## src/rtl/lut_out_drain.sv

```systemverilog
// lut_out_drain: reads a K*HW tile from the output buffer in address order and streams it out.
// Reads are throttled so that returning data always fits in the skid FIFO. The FIFO absorbs
// downstream backpressure.
`ifndef HW_BS_OUT_BUF_DEPTH
`define HW_BS_OUT_BUF_DEPTH 16
`endif

module lut_out_drain #(
  parameter int unsigned BS_OUT_BUF_DEPTH = `HW_BS_OUT_BUF_DEPTH,
  parameter int unsigned DATA_W           = 32,
  parameter int unsigned RD_LAT           = 2,
  parameter int unsigned FIFO_DEPTH       = 4
) (
  input  logic                        clk,
  input  logic                        rst,
  input  logic                        bs_wb_tile_start,
  input  logic [7:0]                  bs_subtile_K,
  input  logic [7:0]                  bs_subtile_HW,
  output logic                        bs_out_buf_rd_en,
  output logic [BS_OUT_BUF_DEPTH-1:0] bs_out_buf_rd_addr,
  input  logic [DATA_W-1:0]           bs_out_buf_rd_data,
  output logic [DATA_W-1:0]           m_data,
  output logic                        m_valid,
  input  logic                        m_ready,
  output logic                        m_last,
  output logic                        bs_wb_busy,
  output logic                        bs_wb_tile_end
);

  localparam int unsigned PtrW = $clog2(FIFO_DEPTH);
  localparam int unsigned CntW = $clog2(FIFO_DEPTH + 1);
  localparam int unsigned FlW  = $clog2(RD_LAT + 1);

  typedef enum logic [1:0] {StIdle, StIssue, StDrain} state_e;

  state_e            state_q;
  logic [15:0]       total_q;
  logic [15:0]       addr_q;
  logic [15:0]       beat_q;
  logic [RD_LAT-1:0] ret_q;
  logic [FlW-1:0]    in_flight_q;
  logic [DATA_W-1:0] fifo_q [FIFO_DEPTH];
  logic [PtrW-1:0]   wr_ptr_q;
  logic [PtrW-1:0]   rd_ptr_q;
  logic [CntW-1:0]   count_q;
  logic              end_q;

  logic [15:0] start_total;
  logic [15:0] addr_sel;
  logic        start_ok;
  logic        credit;
  logic        rd_en;
  logic        push;
  logic        pop;
  logic        fifo_nempty;
  logic        last_beat;

  // Read issue, FIFO handshake and output decode.
  always_comb begin
    start_total = 16'(bs_subtile_K) * 16'(bs_subtile_HW);
    start_ok    = (state_q == StIdle) && bs_wb_tile_start;
    credit      = (int'(in_flight_q) + int'(count_q)) < int'(FIFO_DEPTH);
    // The first read goes out in the start cycle itself so the first beat lands RD_LAT+1 later.
    rd_en       = ~rst & ((start_ok & (start_total != 16'd0)) | ((state_q == StIssue) & credit));
    push        = ret_q[RD_LAT-1];
    fifo_nempty = (count_q != '0);
    pop         = fifo_nempty & m_ready & ~rst;
    last_beat   = (beat_q == total_q - 16'd1);
    addr_sel    = (state_q == StIdle) ? 16'd0 : addr_q;

    bs_out_buf_rd_en   = rd_en;
    bs_out_buf_rd_addr = rd_en ? BS_OUT_BUF_DEPTH'(addr_sel) : '0;
    m_valid            = fifo_nempty & ~rst;
    m_data             = m_valid ? fifo_q[rd_ptr_q] : '0;
    m_last             = m_valid & last_beat;
    bs_wb_busy         = (state_q != StIdle) & ~rst;
    bs_wb_tile_end     = end_q & ~rst;
  end

  // Skid FIFO storage; occupancy is tracked by the control block, so no reset is needed here.
  always_ff @(posedge clk) begin
    if (push) begin
      fifo_q[wr_ptr_q] <= bs_out_buf_rd_data;
    end
  end

  // Sequencing FSM, in-flight tracking and FIFO pointers.
  always_ff @(posedge clk) begin
    if (rst) begin
      state_q     <= StIdle;
      total_q     <= '0;
      addr_q      <= '0;
      beat_q      <= '0;
      ret_q       <= '0;
      in_flight_q <= '0;
      wr_ptr_q    <= '0;
      rd_ptr_q    <= '0;
      count_q     <= '0;
      end_q       <= 1'b0;
    end else begin
      end_q       <= 1'b0;
      ret_q       <= (ret_q << 1) | RD_LAT'(rd_en);
      in_flight_q <= in_flight_q + FlW'(rd_en) - FlW'(push);
      count_q     <= count_q + CntW'(push) - CntW'(pop);
      if (push) wr_ptr_q <= wr_ptr_q + PtrW'(1);
      if (pop)  rd_ptr_q <= rd_ptr_q + PtrW'(1);

      unique case (state_q)
        StIdle: begin
          if (start_ok) begin
            total_q <= start_total;
            beat_q  <= '0;
            if (start_total == 16'd0) begin
              addr_q <= '0;
              end_q  <= 1'b1;
            end else begin
              // Address 0 was issued this cycle.
              addr_q  <= 16'd1;
              state_q <= (start_total == 16'd1) ? StDrain : StIssue;
            end
          end
        end
        StIssue: begin
          if (rd_en) begin
            addr_q <= addr_q + 16'd1;
            if (addr_q == total_q - 16'd1) state_q <= StDrain;
          end
        end
        StDrain: ;
        default: state_q <= StIdle;
      endcase

      if (pop) begin
        beat_q <= beat_q + 16'd1;
        if (last_beat) begin
          state_q <= StIdle;
          end_q   <= 1'b1;
        end
      end
    end
  end

endmodule

```

## config.mk

```make
export PLATFORM = asap7
export DESIGN_NAME = lut_out_drain
export DESIGN_NICKNAME = d
export VERILOG_FILES = /design/src/rtl/lut_out_drain.sv
export SDC_FILE = /design/constraint.sdc
export NUM_CORES = 1
export LEC_CHECK = 0
export ABC_AREA = 1
export BUFFER_PORTS_ARGS = -buffer_cell BUFx2_ASAP7_75t_R
export CAP_MARGIN = 30
export CORE_ASPECT_RATIO = 1.4
export CORE_UTILIZATION = 30
export CORNER = BC
export DETAILED_ROUTE_END_ITERATION = 12
export PLACE_DENSITY_LB_ADDON = 0.08
export SETUP_SLACK_MARGIN = 2.0
export SLEW_MARGIN = 20
export SYNTH_ARGS = -nofsm -noshare
export SYNTH_HDL_FRONTEND = slang
export SYNTH_SLANG_ARGS = --single-unit
export TNS_END_PERCENT = 5
```

## constraint.sdc

```tcl
# times in ps, capacitances in fF
create_clock -name clk -period 900 [get_ports clk]
set_input_delay 135 -clock clk [delete_from_list [all_inputs] [get_ports clk]]
set_output_delay 135 -clock clk [all_outputs]
set_load 3 [all_outputs]
```

==> reports/results.md, run 1 <==
* status: finished clean
* number of distinct standard cells referenced by the synthesized netlist: 34
* routed length on M4: 180 um
* Storage cell area: 56.0 um^2
* worst max-slew margin expressed relative to the limit: 0.356
* category of the most critical setup path: input pin to output port
* setup repair after global routing missed its margin: false
* Pins Over Slew Limit: 0
* maximum buffer depth of the clock tree: 2
* highest ir drop seen on vdd: 0.00225 V
* per-cell routed wire length: 2.21 um
* number of synthesized register bits: 192
* filler cell count in the final layout: 2839
* number of nets in the finished design: 1592
* aggregate global-route resource usage: 0.0682
* CTS tree: built
* pin slew with the least headroom to its limit: 206 ps
* count of TritonRoute iterations in the first routing pass: 4
* number of diodes: 0
* largest net degree at the start of global routing: 66
* cts hold-fix bufs: 0
* reg2reg setup slack: 472 ps
* source-to-sink clock delay at the later pin of the worst-skew pair: 63 ps
* final RePlAce weighted congestion: 0.530
* area of the die: 695 um^2
* hold crit path type: register to register
* total number of vias: 11.7k
* critical path capture point type: output port
* top achievable clock speed: 1200 MHz
* count of cells along the worst hold path: 1
* Post-Route Setup TNS: 0 ps
* M2 routed wirelength after detailed routing: 1590 um
* Warnings, synthesis: 1
* core region area: 587 um^2
* number of cells traversed by the worst register-to-register path: 9
* count of input and output buffers: 104
* most frequent cells after synthesis: DFFHQNx1_ASAP7_75t_R, NAND2x1_ASAP7_75t_R, AO21x1_ASAP7_75t_R
* number of vias per cell after detailed routing: 6.77
* commonest register cell after synthesis: DFFHQNx1_ASAP7_75t_R
* sequential element share of the synthesized area: 0.315
* critical path data arrival time: 699 ps
* origin of the worst min-delay path: ret_q[0]
* number of violations of the max-capacitance limit: 0
* Post-DRT Antenna Nets: 0
* fin crit period: 834 ps
* Final HPWL DP: 2730 um
* top-area cell type share of the netlist area: 0.315
* number of buffers added by the clock tree synthesis step: 17
* asr flop ratio synth: 0
* largest driver fanout on the critical path: 18
* area of the mapped netlist: 178 um^2
* Root Driver: BUFx8_ASAP7_75t_R
* Die Height: 30.8 um
* Fin Hold WS: 33.3 ps
* required time at the worst-slack endpoint: 765 ps
* I/O pin count: 105
* static leakage: 129 nW
* highest metal layer with signal wires: M5
* area grow syn2layout: 10.1%
* proportion of layout cells with a drive suffix above 1: 0.332
* Hold EP: ret_q[1]
* number of clock sinks: 192
* cell with the most instances after synthesis: DFFHQNx1_ASAP7_75t_R
* post-layout instance area: 196 um^2
* # setup viols final: 0
* most area-consuming cells after synthesis: DFFHQNx1_ASAP7_75t_R, NAND2x1_ASAP7_75t_R, AO21x1_ASAP7_75t_R
* global-route wire length before repair: 6020 um
* clock transition at the registers of the reported paths: 13 ps
* clock skew: 6.39 ps
* Final period util: 0.927
* post-cts repair resize count: 0
* startpoint of the most critical register-to-register path: state_q[0]
* post-detailed-route DRC marker count: 0
* buffers inserted during post-CTS setup optimization: 0
* biggest area consumer among synthesized cells: DFFHQNx1_ASAP7_75t_R
* P per Cell Area: 7940 nW/um^2
* Placed Instance Area: 187 um^2
* final hold violation count: 0
* syn_area_per_cell: 0.123 um^2
* maximum level of the CTS H-tree: 4
* critical path startpoint category: input pin
* initial cell density of the core: 0.303
* Die Span X: 22.6 um
* M3 wire len: 1970 um
* overall routed net length: 3830 um
* net count after synthesis: 1535
* via count of the first global-routing pass: 11.1k
* number of standard cells after synthesis: 1449
* critical register-to-register path endpoint: addr_q[12]
* total congestion overflow after global routing: 0
* area of the multi-input gates: 109 um^2
* Initial DRC Count: 165
* number of placement rows: 106
[area by class of cell]
class	instances	area share
Clock buffer	25	0.0377
Clock inverter	7	0.00432
Inverter	147	0.0331
Multi-Input combinational cell	1027	0.557
Sequential cell	192	0.286
Tap cell	212	0.0316
Timing Repair Buffer	121	0.0505
[registers in the layout, summed over array words and instances (netlist names), named ones only]
signal       cells
addr_q          16
beat_q          16
count_q          3
end_q            1
fifo_q         128
in_flight_q      2
rd_ptr_q         2
ret_q            2
state_q          2
total_q         16
wr_ptr_q         2
[per-layer routing]
| metal | global-route usage | vias up |
|---|---|---|
| M2 | 0.153 | 6567 |
| M6 | 0 | 0 |
| M3 | 0.144 | 315 |
| M7 | 0 | - |
| M1 | - | 4780 |
| M5 | 0.0173 | 0 |
| M4 | 0.0156 | 54 |
[critical path, stage by stage]
cell and delay [ps]:
BUFx2_ASAP7_75t_R 20, AND2x2_ASAP7_75t_R 21, AO21x1_ASAP7_75t_R 17, AO32x1_ASAP7_75t_R 28
FAx1_ASAP7_75t_R 32, INVx1_ASAP7_75t_R 12, XOR2x2_ASAP7_75t_R 29, FAx1_ASAP7_75t_R 71
FAx1_ASAP7_75t_R 40, FAx1_ASAP7_75t_R 31, MAJx2_ASAP7_75t_R 30, OAI21x1_ASAP7_75t_R 13
NAND2x1_ASAP7_75t_R 9, AOI21x1_ASAP7_75t_R 11, AND2x2_ASAP7_75t_R 16, OAI21x1_ASAP7_75t_R 10
XNOR2x2_ASAP7_75t_R 23, NAND2x1_ASAP7_75t_R 14, NOR2x2_ASAP7_75t_R 15, NAND2x2_ASAP7_75t_R 11
NOR2x2_ASAP7_75t_R 10, AOI21x1_ASAP7_75t_R 17, OAI21x1_ASAP7_75t_R 11, BUFx3_ASAP7_75t_R 31
NOR2x1_ASAP7_75t_R 13, BUFx2_ASAP7_75t_R 19
[power by group]
group	switching [mW]	total (mW)	internal (mW)
Clock	0.143	0.385	0.241
Sequential	0.0566	0.509	0.453
Combinational	0.335	0.661	0.326
[layout by cell type (no fill, tap or decap), types with 11 or more instances in the layout]
cell                    n
FAx1_ASAP7_75t_R       34
NAND2x2_ASAP7_75t_R    11
AND3x1_ASAP7_75t_R     31
NAND2x1_ASAP7_75t_R   176
NOR2x1_ASAP7_75t_R     77
BUFx3_ASAP7_75t_R      11
XOR2x2_ASAP7_75t_R     67
AND2x2_ASAP7_75t_R     83
OA21x2_ASAP7_75t_R    149
AO21x1_ASAP7_75t_R    177
BUFx2_ASAP7_75t_R     105
BUFx16f_ASAP7_75t_R    18
AOI21x1_ASAP7_75t_R    94
DFFHQNx1_ASAP7_75t_R  192
AO32x1_ASAP7_75t_R     11
XNOR2x2_ASAP7_75t_R    11
OAI21x1_ASAP7_75t_R    51
OA211x2_ASAP7_75t_R    16
INVx1_ASAP7_75t_R     144
[how the worst max path moves through the flow]
stage / endpoint / slack, ps / startpoint / cells after the start
4_1_cts: bs_out_buf_rd_addr[8] / 63 / bs_subtile_HW[3] / 27
6_report: bs_out_buf_rd_addr[8] / 66 / bs_subtile_HW[3] / 26
3_3_place_gp: bs_out_buf_rd_addr[6] / 67 / bs_subtile_HW[3] / 26
5_1_grt: bs_out_buf_rd_addr[8] / 35 / bs_subtile_HW[3] / 27
3_5_place_dp: bs_out_buf_rd_addr[8] / 64 / bs_subtile_HW[3] / 27
2_1_floorplan: bs_out_buf_rd_addr[10] / 96 / bs_subtile_HW[2] / 24
[through the flow]
stage	utilization	power, mW	std cells	setup WS, ps
after detailed placement	0.319	1.19	1698	64.4
after global placement	0.317	1.19	1693	67.1
after floorplan	-	1.11	1449	95.9
final	0.333	1.56	1731	65.8
after global routing	0.333	1.61	1731	35.5
after CTS	0.333	1.57	1730	62.9
[cell families (layout without fill, tap and decap cells)]
kind of cell | after synthesis | count (layout) | share of synthesized area
compound gates | 500 | 500 | 0.287
xor+xnor | 80 | 80 | 0.0723
fa+ha+maj | 37 | 37 | 0.0412
buf+inv | 230 | 300 | 0.0727
flops | 192 | 192 | 0.315
simple gates | 410 | 410 | 0.212
No activity file was read; power rests on OpenSTA's default activity.
==> run 2, diff against run 1 <==
--- a/config.mk
+++ b/config.mk
@@ -9,7 +9,7 @@
 export BUFFER_PORTS_ARGS = -buffer_cell BUFx2_ASAP7_75t_R
 export CAP_MARGIN = 30
 export CORE_ASPECT_RATIO = 1.4
-export CORE_UTILIZATION = 30
+export CORE_UTILIZATION = 50
 export CORNER = BC
 export DETAILED_ROUTE_END_ITERATION = 12
 export PLACE_DENSITY_LB_ADDON = 0.08
==> run 2 against run 1 <==
  * Die area is 37% lower
  * Core utilization is 22 points higher
  * Flip-flop and latch count stayed put
  * Critical path depth stayed put
  * Largest power group unchanged
  * Maximum frequency is 2.3% lower
  * Cell count is 3.1% lower
  * First-iteration DRC count is 12% higher
  * Clock skew is 0.33 ps lower
  * Clock-buffer cell count is 2 lower
==> reports/results.md, run 2 (synthesis gave the netlist of run 1 again) <==
* number of violations of the max-capacitance limit: 0, unchanged
* highest ir drop seen on vdd: 0.00503 V, +120%
* Post-Route Setup TNS: 0 ps, unchanged
* core region area: 351 um^2, -40%
* setup repair after global routing missed its margin: false
* initial cell density of the core: 0.506, +0.203
* pin slew with the least headroom to its limit: 175 ps, -30.5 ps
* number of cells traversed by the worst register-to-register path: 9, unchanged
* final hold violation count: 0, unchanged
* total number of vias: 11.7k, -0.41%
* worst max-slew margin expressed relative to the limit: 0.452, +0.0954
* number of diodes: 0, unchanged
* post-detailed-route DRC marker count: 0, unchanged
* final RePlAce weighted congestion: 0.541, +2.0%
* post-layout instance area: 194 um^2, -0.95%
* via count of the first global-routing pass: 11.3k, +1.4%
* number of flip-flops in the largest register: 128, unchanged
* top achievable clock speed: 1170 MHz, -2.3%
* post-cts repair resize count: 0, unchanged
* critical path capture point type: output port
* Die Height: 24.3 um, -21%
* most frequent cells in the layout: DFFHQNx1_ASAP7_75t_R, AO21x1_ASAP7_75t_R, NAND2x1_ASAP7_75t_R
* Root Driver: BUFx8_ASAP7_75t_R
* Final HPWL DP: 2340 um, -14%
* CTS tree: built
* clock skew: 6.06 ps, -0.328 ps
* buffers inserted during post-CTS setup optimization: 0, unchanged
* static leakage: 128 nW, -0.54%
* aggregate global-route resource usage: 0.0936, +0.0254
* area grow syn2layout: 9.09%
* clock transition at the registers of the reported paths: 11 ps, -2 ps
* status: finished clean
* cts hold-fix bufs: 0, unchanged
* commonest non-fill, non-tap cell in the layout: DFFHQNx1_ASAP7_75t_R
* P per Cell Area: 7880 nW/um^2, -0.75%
* maximum buffer depth of the clock tree: 2, unchanged
* Pins Over Slew Limit: 0, unchanged
* count of cells along the worst hold path: 1, unchanged
* global-route wire length before repair: 5400 um, -10%
* Placed Instance Area: 186 um^2, -0.85%
* maximum level of the CTS H-tree: 4, unchanged
* # setup viols final: 0, unchanged
* Die Span X: 17.9 um, -21%
* proportion of layout cells with a drive suffix above 1: 0.330, -0.00287
* critical path startpoint category: input pin
* number of nets in the finished design: 1589, -0.19%
* register ranked first by flip-flop count: fifo_q
* number of vias per cell after detailed routing: 6.95, +2.7%
* per-cell routed wire length: 1.96 um, -11%
* I/O pin count: 105, unchanged
* Post-DRT Antenna Nets: 0, unchanged
* source-to-sink clock delay at the later pin of the worst-skew pair: 61 ps, -3 ps
* number of clock sinks: 192, unchanged
* area of the die: 436 um^2, -37%
* required time at the worst-slack endpoint: 765 ps, about the same
* hold crit path type: register to register
* count of TritonRoute iterations in the first routing pass: 4, unchanged
* largest driver fanout on the critical path: 10, -8
* number of buffers added by the clock tree synthesis step: 17, unchanged
* critical path data arrival time: 719 ps, +20 ps
* filler cell count in the final layout: 1980, -30%
* Final period util: 0.949, +0.0220
* count of input and output buffers: 104, unchanged
* largest net degree at the start of global routing: 66, unchanged
* overall routed net length: 3290 um, -14%
* total congestion overflow after global routing: 0, unchanged
* fin crit period: 854 ps, +19.8 ps
* number of placement rows: 82, -23%
* Initial DRC Count: 185, +12%
* category of the most critical setup path: input pin to output port
## run 2: critical path: stages
cell and delay (ps):
BUFx2_ASAP7_75t_R 20, AND2x2_ASAP7_75t_R 21, AO21x1_ASAP7_75t_R 18, AO32x1_ASAP7_75t_R 28, FAx1_ASAP7_75t_R 31, INVx1_ASAP7_75t_R 13, XOR2x2_ASAP7_75t_R 29, FAx1_ASAP7_75t_R 69
FAx1_ASAP7_75t_R 41, FAx1_ASAP7_75t_R 31, MAJx2_ASAP7_75t_R 30, OAI21x1_ASAP7_75t_R 12, NAND2x1_ASAP7_75t_R 9, AOI21x1_ASAP7_75t_R 11, AND2x2_ASAP7_75t_R 16, OAI21x1_ASAP7_75t_R 10
XNOR2x2_ASAP7_75t_R 23, NAND2x1_ASAP7_75t_R 14, NOR2x2_ASAP7_75t_R 15, NAND2x2_ASAP7_75t_R 11, NOR2x2_ASAP7_75t_R 11, AOI21x1_ASAP7_75t_R 17, OAI21x1_ASAP7_75t_R 38, BUFx6f_ASAP7_75t_R 29
NOR2x1_ASAP7_75t_R 9, BUFx2_ASAP7_75t_R 17
## run 2: per-stage QoR
step	util	hold WS, ps	power (mW)	setup WS (ps)	cells
after floorplan	-	32.8	1.11	95.9	1449
after global placement	0.526	33.0	1.18	55.9	1643
after detailed placement	0.528	33.7	1.18	46.9	1646
after CTS	0.551	34.1	1.54	46.3	1676
after global routing	0.552	34.4	1.58	20.3	1678
final	0.552	34.1	1.53	46.0	1678
## run 2: path summary, 6_finish.rpt
check / slack, ps / end / startpoint
worst max register to register: 443 / addr_q[12] / state_q[0]
worst min register to register: 34 / ret_q[1] / ret_q[0]
worst max-delay path: 46 / bs_out_buf_rd_addr[4] / bs_subtile_HW[3]
worst min-delay path: 34 / ret_q[1] / ret_q[0]
## run 2: routing by layer
metal | vias to the layer above | share of wire | GRT usage | wire (um)
M2 | 6473 | 0.38 | 0.198 | 1250
M1 | 4772 | - | - | -
M6 | 0 | 0 | 0 | 0
M5 | 0 | 0.022 | 0.0199 | 72
M7 | - | 0 | 0 | 0
M3 | 366 | 0.54 | 0.212 | 1780
M4 | 57 | 0.056 | 0.0204 | 183
## run 2: final cells by class
cell class	instances	area (um^2)	area share
multi-input cells	1027	109	0.562
inverters	147	6.47	0.0334
clock buffers	23	6.79	0.0350
repair buffers	118	9.74	0.0502
clock inverters	7	1.14	0.00586
flip-flops and latches	192	56.0	0.289
well taps	164	4.78	0.0247
## run 2: where the power goes
part / switching [mW] / internal (mW) / total [mW] / leakage [nW]
Sequential: 0.0564 / 0.453 / 0.509 / 30.5
Combinational: 0.331 / 0.326 / 0.657 / 90.2
Clock: 0.140 / 0.223 / 0.362 / 7.41
==> run 3, diff against run 2 <==
==> constraint.sdc (replaced) <==
# times in ps, capacitances in fF
create_clock -name clk -period 923 [get_ports clk]
set_input_delay 138.45 -clock clk [delete_from_list [all_inputs] [get_ports clk]]
set_output_delay 138.45 -clock clk [all_outputs]
set_load 3 [all_outputs]
==> run 3 against run 2 <==
  * Die area unchanged
  * Sequential power down 3%
  * Power down 2.1%
  * Critical path type unchanged
  * Critical endpoint is now bs_out_buf_rd_addr[1]
  * Clock-buffer cell count down 2
  * Flip-flop and latch count unchanged
  * Non-clock buffer count unchanged
  * Cell area up 0.80%
==> reports/results.md, run 3 (synthesis gave the netlist of run 1 again) <==
* Placed Cells: 1646, unchanged
* hold crit path type: register to register
* count of input and output buffers: 104, unchanged
* number of nets in the finished design: 1589, unchanged
* number of clock sinks: 192, unchanged
* global-route wire length before repair: 5390 um, -0.17%
* critical path data arrival time: 727 ps, +8 ps
* Die Span X: 17.9 um, unchanged
* area grow syn2layout: 9.95%
* largest driver fanout on the critical path: 18, +8
* Final HPWL DP: 2350 um, +0.51%
* CTS tree: built
* total congestion overflow after global routing: 0, unchanged
* most prevalent standard cell on the critical path: FAx1_ASAP7_75t_R
* maximum buffer depth of the clock tree: 2, unchanged
* final cell count without fillers: 1680, +0.12%
* proportion of layout cells with a drive suffix above 1: 0.330, +0.000884
* Bufs and invs on worst path: 2, -2
* post-cts repair resize count: 0, unchanged
* static leakage: 130 nW, +1.3%
* post-detailed-route DRC marker count: 0, unchanged
* worst max-slew margin expressed relative to the limit: 0.475, +0.0230
* number of placement rows: 82, unchanged
* Post-DRT Antenna Nets: 0, unchanged
* fin crit period: 866 ps
* area of the die: 436 um^2, unchanged
* source-to-sink clock delay at the later pin of the worst-skew pair: 61 ps, about the same
* Pins Over Slew Limit: 0, unchanged
* category of the most critical setup path: input pin to output port
* kind of cell adding the most delay to the critical path: adder cells
* critical path capture point type: output port
* number of diodes: 0, unchanged
* top achievable clock speed: 1160 MHz
* largest net degree at the start of global routing: 65, -1.5%
* per-cell routed wire length: 1.94 um, -0.91%
* slowest stage cell on the critical path: FAx1_ASAP7_75t_R
* clock skew: 5.30 ps, -0.762 ps
* Die Height: 24.3 um, unchanged
* critical path startpoint category: input pin
* Initial DRC Count: 146, -21%
* M2 routed wirelength after detailed routing: 1260 um, +0.48%
* final RePlAce weighted congestion: 0.559, +3.3%
* M3 wire len: 1760 um, -0.84%
* number of flip-flops in the largest register: 128, unchanged
* P per Cell Area: 7650 nW/um^2, -2.9%
* aggregate global-route resource usage: 0.0937, about the same
* status: finished clean
* filler cell count in the final layout: 1947, -1.7%
* pin slew with the least headroom to its limit: 168 ps, -7.35 ps
* initial cell density of the core: 0.506, unchanged
* most frequent cells in the layout: DFFHQNx1_ASAP7_75t_R, AO21x1_ASAP7_75t_R, NAND2x1_ASAP7_75t_R
* # setup viols final: 0, unchanged
* clock transition at the registers of the reported paths: 11 ps, about the same
* number of vias per cell after detailed routing: 6.95, -0.11%
* Final period util: 0.938
* buffers inserted during post-CTS setup optimization: 0, unchanged
* number of violations of the max-capacitance limit: 0, unchanged
* required time at the worst-slack endpoint: 785 ps, +20 ps
* total number of vias: 11.7k, +0.0086%
* maximum level of the CTS H-tree: 4, unchanged
* highest ir drop seen on vdd: 0.00312 V, -38%
* register ranked first by flip-flop count: fifo_q
* cts hold-fix bufs: 0, unchanged
* overall routed net length: 3260 um, -0.79%
* final hold violation count: 0, unchanged
* highest cell delay on the worst timing path: 70 ps, about the same
* Post-Route Setup TNS: 0 ps, unchanged
* count of TritonRoute iterations in the first routing pass: 3, -1
* number of buffers added by the clock tree synthesis step: 17, unchanged
* Root Driver: BUFx8_ASAP7_75t_R
* I/O pin count: 105, unchanged
* core region area: 351 um^2, unchanged
* via count of the first global-routing pass: 11.3k, +0.0089%
* setup repair after global routing missed its margin: false
* commonest non-fill, non-tap cell in the layout: DFFHQNx1_ASAP7_75t_R
* routed length on M4: 156 um, -15%
-- run 3: changes by cell type in the layout (fill, tap and decap cells not counted), sizes merged --
cell / previous run / this run
BUF: 141 / 139
CKINVDC: 2 / 6
-- run 3: final cells by class --
class | count | area (um^2) | area share
clock inverters | 11 | 2.48 | 0.0127
well taps | 164 | 4.78 | 0.0245
flip-flops and latches | 192 | 56.0 | 0.286
multi-input cells | 1027 | 109 | 0.558
inverters | 147 | 6.47 | 0.0331
clock buffers | 21 | 6.53 | 0.0334
repair buffers | 118 | 10.2 | 0.0522
-- run 3: per-layer routing --
| layer | GRT usage | vias to the layer above | share of wire |
|---|---|---|---|
| M5 | 0.0231 | 0 | 0.025 |
| M1 | - | 4776 | - |
| M4 | 0.0197 | 62 | 0.048 |
| M3 | 0.212 | 374 | 0.54 |
| M7 | 0 | - | 0 |
| M2 | 0.196 | 6457 | 0.39 |
| M6 | 0 | 0 | 0 |
-- run 3: path summary, 6_finish.rpt --
check                   from  slack [ps]  depth (start not counted)               endpoint
max          bs_subtile_K[0]          57                         25  bs_out_buf_rd_addr[1]
min                 ret_q[0]          34                          1               ret_q[1]
max reg2reg       state_q[0]         455                          9             addr_q[12]
min reg2reg         ret_q[0]          34                          1               ret_q[1]
-- run 3: stage by stage --
step	hold slack, ps	power [mW]	area (um^2)	worst slack (ps)	util
after global placement	33.3	1.15	184	65.6	0.525
after global routing	35.1	1.55	196	22.6	0.556
after CTS	34.4	1.51	195	57.2	0.555
after detailed placement	33.9	1.15	186	57.6	0.529
after floorplan	32.8	1.08	178	112	-
final	34.1	1.50	196	57.4	0.556
-- run 3: power by group --
group / switching, mW / total [mW] / internal (mW)
Sequential: 0.0550 / 0.496 / 0.441
Clock: 0.146 / 0.361 / 0.215
Combinational: 0.323 / 0.639 / 0.315
